===== src/rtl/mac_pkg.sv =====
// Shared constants and beat layout for the MAC packet FIFO family.
package mac_pkg;

    localparam int MAC_FIFO_DW = 11;
    localparam int MAC_FIFO_AW = 4;

    typedef struct packed {
        logic                   last;
        logic [MAC_FIFO_DW-1:0] data;
    } mac_beat_t;

endpackage


===== src/rtl/mac_fifo_ram.sv =====
// Packet FIFO storage: synchronous write, asynchronous read, no reset.
module mac_fifo_ram #(
    parameter int W  = 12,
    parameter int AW = 4
) (
    input  logic          clk,
    input  logic          we,
    input  logic [AW-1:0] waddr,
    input  logic [W-1:0]  wdata,
    input  logic [AW-1:0] raddr,
    output logic [W-1:0]  rdata
);

    logic [W-1:0] mem [2**AW];

    always_ff @(posedge clk) begin
        if (we) mem[waddr] <= wdata;
    end

    assign rdata = mem[raddr];

endmodule


===== src/rtl/mac_pkt_fifo.sv =====
// Packet FIFO: frames are staged between cptr and wptr and become visible
// to the reader only when their last beat commits.
module mac_pkt_fifo
    import mac_pkg::*;
#(
    parameter int DW        = MAC_FIFO_DW,
    parameter int AW        = MAC_FIFO_AW,
    parameter int AFULL_TH  = 12,
    parameter int AEMPTY_TH = 2
) (
    input  logic          clk,
    input  logic          rst,
    input  logic          write,
    input  logic [DW-1:0] wdata,
    input  logic          wlast,
    input  logic          wabort,
    output logic          full,
    output logic          almost_full,
    output logic          commit,
    output logic          drop,
    input  logic          read,
    output logic [DW-1:0] rdata,
    output logic          rlast,
    output logic          empty,
    output logic          almost_empty,
    output logic [AW:0]   count,
    output logic [AW:0]   frame_cnt,
    output logic          frame_avail
);

    localparam int DEPTH = 2**AW;
    localparam logic [AW:0] DEPTH_V = (AW+1)'(DEPTH);

    typedef struct packed {
        logic          last;
        logic [DW-1:0] data;
    } beat_t;

    logic [AW:0] rptr, cptr, wptr, frames, used;
    logic        ovf, commit_q, drop_q;
    logic        wacc, racc, ovf_hit, ovf_drop, abort_ev, commit_ev;
    beat_t       head, wbeat;

    assign used  = wptr - rptr;
    assign count = cptr - rptr;
    assign full  = (used == DEPTH_V);
    assign empty = (count == '0);

    assign almost_full  = int'(used) >= AFULL_TH;
    assign almost_empty = int'(count) <= AEMPTY_TH;

    assign wacc      = write & ~full & ~ovf & ~wabort;
    assign racc      = read & ~empty;
    // Any write that finds no room (or follows one that didn't) belongs to a doomed frame.
    assign ovf_hit   = write & ~wabort & (ovf | full);
    assign ovf_drop  = ovf_hit & wlast;
    assign abort_ev  = wabort & ((wptr != cptr) | ovf);
    assign commit_ev = wacc & wlast;

    assign wbeat = '{last: wlast, data: wdata};

    mac_fifo_ram #(.W(DW + 1), .AW(AW)) u_ram (
        .clk   (clk),
        .we    (wacc),
        .waddr (wptr[AW-1:0]),
        .wdata (wbeat),
        .raddr (rptr[AW-1:0]),
        .rdata (head)
    );

    always_ff @(posedge clk) begin
        if (rst) begin
            rptr     <= '0;
            cptr     <= '0;
            wptr     <= '0;
            frames   <= '0;
            ovf      <= 1'b0;
            commit_q <= 1'b0;
            drop_q   <= 1'b0;
        end else begin
            commit_q <= commit_ev;
            drop_q   <= abort_ev | ovf_drop;
            if (racc) rptr <= rptr + 1'b1;
            if (abort_ev | ovf_drop) begin
                wptr <= cptr;
                ovf  <= 1'b0;
            end else begin
                if (wacc)    wptr <= wptr + 1'b1;
                if (ovf_hit) ovf  <= 1'b1;
            end
            if (commit_ev) cptr <= wptr + 1'b1;
            if (commit_ev && !(racc && head.last))
                frames <= frames + 1'b1;
            else if (!commit_ev && racc && head.last)
                frames <= frames - 1'b1;
        end
    end

    assign commit      = commit_q;
    assign drop        = drop_q;
    assign frame_cnt   = frames;
    assign frame_avail = (frames != '0);
    assign rdata       = empty ? '0 : head.data;
    assign rlast       = empty ? 1'b0 : head.last;

endmodule


===== config.mk =====
export PLATFORM = asap7
export DESIGN_NAME = mac_pkt_fifo
export DESIGN_NICKNAME = d
export VERILOG_FILES = /design/src/rtl/mac_pkg.sv /design/src/rtl/mac_fifo_ram.sv /design/src/rtl/mac_pkt_fifo.sv
export SDC_FILE = /design/constraint.sdc
export NUM_CORES = 1
export LEC_CHECK = 0
export BUFFER_PORTS_ARGS = -buffer_cell BUFx4_ASAP7_75t_R
export CAP_MARGIN = 5
export CORE_MARGIN = 1
export CORE_UTILIZATION = 65
export CORNER = BC
export DETAILED_ROUTE_END_ITERATION = 10
export PLACE_DENSITY_LB_ADDON = 0.12
export SLEW_MARGIN = 10
export SYNTH_ARGS = -nofsm -noshare
export SYNTH_HDL_FRONTEND = slang
export SYNTH_HIERARCHICAL = 1
export SYNTH_MINIMUM_KEEP_SIZE = 0
export SYNTH_SLANG_ARGS = --single-unit
export TNS_END_PERCENT = 1

===== constraint.sdc =====
# times in ps, capacitances in fF
create_clock -name clk -period 850 [get_ports clk]
set_clock_uncertainty 10 [all_clocks]
set_input_delay 42.5 -clock clk [delete_from_list [all_inputs] [get_ports clk]]
set_output_delay 42.5 -clock clk [all_outputs]
set_load 3 [all_outputs]

==> results.toml, run 1 <==
[status]
status = "finished, final reports clean"

[critical_path]
r2r_cells = 16
startpoint = "rptr[1]$_SDFFE_PP0P_"
r2r-start = "rptr[0]$_SDFFE_PP0P_"
crit_fanout = 102
critPathArrivalTime_ps = 444
cp_slowest_cell = "DFFHQNx1"
reg2reg_to = "frame_cnt[3]$_SDFFE_PP0P_"
crit_top_cell = "AND2x2"
crit_path_cell_trace = "INVx4 -> BUFx6f -> OA211x2 -> OA33x2 -> AND2x2 -> AND2x2 -> BUFx4"
crit_buf_inv = 3
crit_path_start_kind = "flop"
reg2reg_slack_ps = 365
crit_type = "reg -> out"
critPathRequiredTime_ps = 798
cp-end-kind = "output pin"
cpLargestDelayFamily = "buffers and inverters"
cpPeakStageDelay_ps = 61

[drt]
dr.pass1.iters = 4
drtIter0Drc = 249
ant_nets = 0
drt_wl_total_microns = 2900
vias = 10362
viasPerCell = 7.62
drcViolationCount = 0
wl_per_cell_microns = 2.13

[sta]
rsz0062_at_grt = "no"
max_freq_ghz = 2.01
final.setup.tns_ps = 0
slew_viol_final = 0
relSlewSlack = 0.270
worstMarginPinSlew_ps = 233
setup_viol = 0
final-hold-violation-count = 0
post-route-min-period_ps = 497
finalCritPeriodShare = 0.584

[hold_path]
hold_start = "wdata[0]"
hold_end = "u_ram/mem[7][0]$_DFFE_PP_"
hold_depth = 3
hp-class = "in -> reg"

[power]
power_leakage_nw = 113
ir_drop_v = 0.00473
power_density_nw_per_um2 = 9080

[cts]
cts_resized = 0
cts_max_path_buffers = 3
path_clk_slew_ps = 12
cts_buffers = 25
cts_sinks = 215
postCtsSetupRepairBufs = 0
htree_levels = 1
cts_tree = "done"
clkLatencyLatePin_ps = 71
hold_buffers = 15
root_buffer = "BUFx4"

[yosys]
synth_area_sq_um = 160
synthFlopType = "DFFHQNx1"
synth.area.top_cells = "DFFHQNx1, NAND2x1, OA21x2, OA211x2, INVx1"
syn_nets = 1274
avgSynthCellArea_sq_um = 0.128
synthCells = 1254
synth_top_area_cell = "DFFHQNx1"
ys_seq_area_frac = 0.391
synth-seq-cells = 215
synth.distinct_cells = 42
yosysMostFrequentCell = "NAND2x1"
ys_warn_count = 33
ys_top_cells_by_count = "NAND2x1, DFFHQNx1, OA21x2"
async_flop_share = 0
synth_top_area_frac = 0.391

[floorplan]
num_io_pins = 46
num_rows = 57
die_w_microns = 17.7
die_area_sq_um = 314
die-height_microns = 17.7
initial_core_util = 0.666
core_area_sq_um = 241

[grt]
grt_pass1_vias = 9128
grt_first_pass_wirelength_microns = 4550
grtUsageTotal = 0.108
grt_start_max_net_pins = 103
overflow = 0

[placement]
port_buffers = 45
place_inst = 1302
hpwl_microns = 1780
place_congestion = 0.565

[layout]
drive_above_1_share = 0.390
nets = 1253
fill_cells = 1252
finalCoreUtilization = 0.682
fin_cells = 1360
area_growth_pct = 2.49
n_antenna_cell = 0

[flow_run]
cap_violations = 0
-- how the worst max path moves through the flow --
stage,slack (ps),depth (start not counted),endpoint
2_1_floorplan,443,17,frame_cnt[3]$_SDFFE_PP0P_
3_3_place_gp,370,16,frame_cnt[3]$_SDFFE_PP0P_
3_5_place_dp,365,16,frame_cnt[3]$_SDFFE_PP0P_
4_1_cts,368,16,frame_cnt[3]$_SDFFE_PP0P_
5_1_grt,348,7,rdata[6]
6_report,353,7,rdata[6]
-- cells by family (layout without fill, tap and decap cells) --
group,Yosys count,after routing,synth area share
AND/OR/NAND/NOR,409,409,0.227
AO/OA/AOI/OAI,356,356,0.243
buffers and inverters,245,237,0.109
flip-flops,215,215,0.391
XOR/XNOR,22,22,0.0221
adder cells (fa/ha/maj),7,7,0.00709
-- per-layer routing --
metal,up-vias,GRT usage,wire length (microns)
M1,4123,-,-
M2,5611,0.275,1240
M3,565,0.214,1360
M4,63,0.0196,242
M5,0,0.0181,61
M6,0,0,0
M7,-,0,0
-- registers in the layout, summed over array words and instances (netlist names) --
signal / cells
commit: 1
rptr: 5
drop: 1
wptr: 5
ovf: 1
frame_cnt: 5
cptr: 5
u_ram/mem: 192
-- worst min-delay path, stage by stage --
cell,delay [ps]
BUFx2,10
BUFx4,24
AO21x1,19
-- stage by stage --
stage	setup WS [ps]	cell area [sq um]	total power (W)	hold WS, ps
after floorplan	443	160	0.00107	34.0
after global placement	370	157	0.00119	34.9
after detailed placement	365	157	0.00119	34.7
after CTS	368	164	0.00149	1.64
after global routing	348	164	0.00153	0.609
final	353	164	0.00149	4.86
-- area by class of cell --
| type | count | area [sq um] | area share |
|---|---|---|---|
| multi-input combinational | 794 | 80.2 | 0.488 |
| timing repair buffer | 64 | 6.05 | 0.0368 |
| tap | 114 | 3.32 | 0.0202 |
| clock buffer | 40 | 6.07 | 0.0369 |
| inverter | 133 | 6.11 | 0.0371 |
| sequential | 215 | 62.7 | 0.381 |
-- layout by cell type, fill, tap and decap left out, types with 5 or more instances in the layout --
| cell | synthesis | routed |
|---|---|---|
| AND2x2 | 33 | 33 |
| AND3x1 | 18 | 18 |
| AND4x1 | 8 | 8 |
| AO21x1 | 36 | 36 |
| AO21x2 | 32 | 32 |
| AOI21x1 | 5 | 5 |
| BUFx2 | 46 | 25 |
| BUFx4 | 0 | 48 |
| BUFx8 | 0 | 22 |
| DFFHQNx1 | 215 | 215 |
| INVx1 | 122 | 122 |
| INVx2 | 6 | 6 |
| NAND2x1 | 258 | 258 |
| NOR2x1 | 53 | 53 |
| OA211x2 | 101 | 101 |
| OA21x2 | 146 | 146 |
| OA33x2 | 24 | 24 |
| OR3x1 | 12 | 12 |
| OR4x1 | 10 | 10 |
| OR5x1 | 7 | 7 |
| XNOR2x2 | 14 | 14 |
| XOR2x2 | 7 | 7 |
-- power breakdown --
group	total (W)	switching (W)	internal, W
Combinational	0.000667	0.000298	0.000368
Sequential	0.000515	0.0000458	0.000469
Clock	0.000311	0.000133	0.000178
Note: power is estimated with default switching activity, not from simulation.
==> inputs of run 2 (changes only) <==
--- a/config.mk
+++ b/config.mk
@@ -8,7 +8,7 @@
 export BUFFER_PORTS_ARGS = -buffer_cell BUFx4_ASAP7_75t_R
 export CAP_MARGIN = 5
 export CORE_MARGIN = 1
-export CORE_UTILIZATION = 65
+export CORE_UTILIZATION = 62
 export CORNER = BC
 export DETAILED_ROUTE_END_ITERATION = 10
 export PLACE_DENSITY_LB_ADDON = 0.12
==> constraint.sdc (replaced) <==
# times in ps, capacitances in fF
create_clock -name clk -period 460 [get_ports clk]
set_clock_uncertainty 10 [all_clocks]
set_input_delay 23 -clock clk [delete_from_list [all_inputs] [get_ports clk]]
set_output_delay 23 -clock clk [all_outputs]
set_load 3 [all_outputs]
==> results.toml, run 2 (synthesis results as in run 1) <==
[layout]
layout_commonest_cell = "NAND2x1"
nets = 1293
largest_reg_flops = 192
largest_register = "u_ram/mem"
final_cell_mix = "NAND2x1, DFFHQNx1, OA21x2, INVx1, OA211x2"
drive_above_1_share = 0.411
final_cell_area_sq_um = 168
n_antenna_cell = 0
area_growth_pct = 4.88

[grt]
grtUsageTotal = 0.109
grt-busiest-layer = "M2"
overflow = 0
grt_start_max_net_pins = 87
grt_pass1_vias = 9259
gr-usage-m4 = 0.0217
grt_first_pass_wirelength_microns = 4660
grtUsagem3 = 0.223
grt_use_m2 = 0.271

[sta]
setup_viol = 0
post-route-min-period_ps = 429
max_freq_ghz = 2.33
slew_viol_final = 0
final-hold-violation-count = 0
whs_ps = 2.82
relSlewSlack = 0.449
final.setup.tns_ps = 0
worstMarginPinSlew_ps = 176
finalCritPeriodShare = 0.932
rsz0062_at_grt = "no"
timing.final.ws_setup_ps = 31.2

[placement]
hpwl_microns = 1850
place_congestion = 0.551
port_buffers = 45
post-place-ws_ps = 51.9
place_area_sq_um = 159

[critical_path]
critPathRequiredTime_ps = 427
cp-end-kind = "output pin"
critPathArrivalTime_ps = 396
reg2reg_slack_ps = 48
crit_path_start_kind = "flop"
crit_fanout = 86
crit_type = "reg -> out"

[cts]
cts_sinks = 215
cts_buffers = 25
cts_max_path_buffers = 3
htree_levels = 1
clkLatencyLatePin_ps = 73
cts_tree = "done"
cts_resized = 0
root_buffer = "BUFx4"
path_clk_slew_ps = 12

[hold_path]
hp-class = "in -> reg"

[drt]
vias = 10464
viasPerCell = 7.43
drcViolationCount = 0
drt_wl_total_microns = 2990
dr.pass1.iters = 3
ant_nets = 0
drtIter0Drc = 275
wl_per_cell_microns = 2.12

[power]
ir_drop_v = 0.00707
power_leakage_nw = 117
power_density_nw_per_um2 = 16600

[floorplan]
die_w_microns = 18.1
die_area_sq_um = 327
initial_core_util = 0.628
num_rows = 59
core_area_sq_um = 255
die-height_microns = 18.1
num_io_pins = 46

[status]
status = "finished, final reports clean"

[flow_run]
cap_violations = 0
[run 2: cell count changes in the layout (fill, tap and decap cells not counted)]
cell    change
BUFx12      -1
BUFx2      +17
BUFx3      +21
BUFx4f      +5
BUFx6f      +1
INVx3       +2
[run 2: where the power goes]
group	total (W)	internal, W	switching (W)	leakage, nW
sequential	0.000951	0.000866	0.0000854	28.1
clock	0.000597	0.000341	0.000257	5.40
combinational	0.00124	0.000687	0.000550	83.2
total	0.00279	0.00189	0.000892	117
[run 2: final cells by class]
class / instances / area (sq um)
well taps: 118 / 3.44
multi-input cells: 794 / 80.2
fillers: 1378 / 87.2
clock inverters: 2 / 0.146
inverters: 133 / 6.11
flip-flops and latches: 215 / 62.7
repair buffers: 104 / 9.35
clock buffers: 43 / 6.34
[run 2: timing repair]
item                      in CTS  in global routing
hold buffers                  35                  1
setup buffers                  0                  0
hold endpoints to repair     208                  2
[run 2: per-stage QoR]
stage | utilization | power, W | instances
finish | 0.659 | 0.00279 | 1409
global route | 0.659 | 0.00286 | 1409
CTS | 0.659 | 0.00279 | 1408
global placement | 0.623 | 0.00220 | 1328
floorplan | - | 0.00198 | 1254
detailed placement | 0.623 | 0.00221 | 1328
[run 2: final timing paths]
path / from / to / depth (start not counted)
max reg2reg: rptr[0]$_SDFFE_PP0P_ / u_ram/mem[5][4]$_DFFE_PP_ / 11
max: rptr[1]$_SDFFE_PP0P_ / rdata[9] / 8
min: wdata[9] / u_ram/mem[6][9]$_DFFE_PP_ / 4
min reg2reg: u_ram/mem[4][10]$_DFFE_PP_ / u_ram/mem[4][10]$_DFFE_PP_ / 2
[run 2: critical path, stage by stage, from the launching register on]
cell and delay (ps):
DFFHQNx1 62, INVx4 23, BUFx3 36, BUFx6f 45
OA211x2 43, OA33x2 32, AND2x2 18, AND2x2 15
BUFx4 19
[run 2: layer usage]
metal | wire length, microns | up-vias
M6 | 0 | 0
M3 | 1450 | 502
M4 | 271 | 57
M7 | 0 | -
M5 | 43 | 0
M1 | - | 4208
M2 | 1220 | 5697
==> inputs of run 3 (changes only) <==
--- a/config.mk
+++ b/config.mk
@@ -7,6 +7,7 @@
 export LEC_CHECK = 0
 export BUFFER_PORTS_ARGS = -buffer_cell BUFx4_ASAP7_75t_R
 export CAP_MARGIN = 5
+export CORE_ASPECT_RATIO = 1.25
 export CORE_MARGIN = 1
 export CORE_UTILIZATION = 62
 export CORNER = BC
==> results.toml, run 3 (synthesis results as in run 1) <==
[cts]
root_buffer = "BUFx4"
cts_buffers = 25
clkLatencyLatePin_ps = 73
cts_sinks = 215
cts_tree = "done"
postCtsSetupRepairBufs = 0
cts_max_path_buffers = 3
path_clk_slew_ps = 12
htree_levels = 1

[layout]
nets = 1291
finalCoreUtilization = 0.659
n_antenna_cell = 0
final_cell_mix = "NAND2x1, DFFHQNx1, OA21x2, INVx1, OA211x2"
largest_register = "u_ram/mem"
drive_above_1_share = 0.411
largest_reg_flops = 192
layout_commonest_cell = "NAND2x1"
area_growth_pct = 5.16

[grt]
overflow = 0
grtUsageTotal = 0.111
gr-usage-m4 = 0.0200
grt_first_pass_wirelength_microns = 4770
grt_use_m2 = 0.254
grt_start_max_net_pins = 105
grt-busiest-layer = "M2"
grt_pass1_vias = 9507
grtUsagem3 = 0.242

[drt]
wl_m4_microns = 220
drt_wl_total_microns = 3060
viasPerCell = 7.47
drcViolationCount = 0
wl_m3_microns = 1600
dr.pass1.iters = 4
wl_per_cell_microns = 2.15
vias = 10619
wl_m2_microns = 1180
ant_nets = 0
drtIter0Drc = 287

[critical_path]
critPathRequiredTime_ps = 427
crit_fanout = 104
crit_path_start_kind = "flop"
cp-end-kind = "output pin"
crit_type = "reg -> out"
critPathArrivalTime_ps = 403

[power]
power_leakage_nw = 117
power_density_nw_per_um2 = 16600
ir_drop_v = 0.00452

[floorplan]
die-height_microns = 20.0
num_rows = 66
core_area_sq_um = 256
die_area_sq_um = 328
die_w_microns = 16.4
initial_core_util = 0.627
num_io_pins = 46

[sta]
finalCritPeriodShare = 0.949
post-route-min-period_ps = 436
setup_viol = 0
rsz0062_at_grt = "no"
slew_viol_final = 0
relSlewSlack = 0.377
worstMarginPinSlew_ps = 199
final.setup.tns_ps = 0
final-hold-violation-count = 0
max_freq_ghz = 2.29

[flow_run]
cap_violations = 0

[hold_path]
hp-class = "in -> reg"

[placement]
hpwl_microns = 1900
port_buffers = 45
place_congestion = 0.538

[status]
status = "finished, final reports clean"
==> run 3: final cells by class <==
| class | count | area (sq um) |
|---|---|---|
| clock inverter | 2 | 0.146 |
| clock buffer | 44 | 6.39 |
| fill | 1368 | 87.2 |
| sequential | 215 | 62.7 |
| multi-input combinational | 794 | 80.2 |
| inverter | 133 | 6.11 |
| timing repair buffer | 102 | 9.35 |
| tap | 132 | 3.85 |
==> run 3: per-stage QoR <==
step                      instances  worst slack, ps  total power, W  hold WS [ps]  cell area [sq um]
after global routing           1422             26.9         0.00287        0.0123                169
after global placement         1340             49.5         0.00221          32.7                160
after floorplan                1254             52.7         0.00198          16.6                160
after CTS                      1421             44.7         0.00280        0.0331                169
after detailed placement       1340             45.8         0.00221          32.5                160
final                          1422             23.5         0.00279          3.48                169
==> run 3: routing by layer <==
metal  share of wire  up-vias
M4             0.072       60
M3              0.52      466
M7                 0        -
M2              0.39     5888
M6                 0        0
M5             0.019        0
M1                 -     4205
==> run 3: power breakdown <==
part           internal [W]  switching (W)
sequential         0.000866      0.0000845
clock              0.000339       0.000259
combinational      0.000685       0.000560
total               0.00189       0.000903
==> run 3: path summary, 6_finish.rpt <==
path	slack, ps	end	cells after the start	startpoint
worst min-delay path	3	u_ram/mem[6][10]$_DFFE_PP_	4	wdata[10]
worst max register to register	45	frame_cnt[3]$_SDFFE_PP0P_	16	rptr[0]$_SDFFE_PP0P_
worst max-delay path	24	rdata[4]	7	rptr[1]$_SDFFE_PP0P_
worst min register to register	35	u_ram/mem[13][10]$_DFFE_PP_	2	u_ram/mem[13][10]$_DFFE_PP_
==> run 3: timing repair <==
| action | in CTS | in global routing |
|---|---|---|
| hold buffers | 35 | 1 |
| resized for setup | 0 | 0 |
| endpoints found under the hold margin | 206 | 1 |
==> run 3: critical path, cell delays in order, from the launching register on <==
cell      delay, ps
DFFHQNx1         61
INVx4            27
BUFx6f           38
OA211x2          54
OA33x2           32
AND2x2           17
AND2x2           15
BUFx4            20
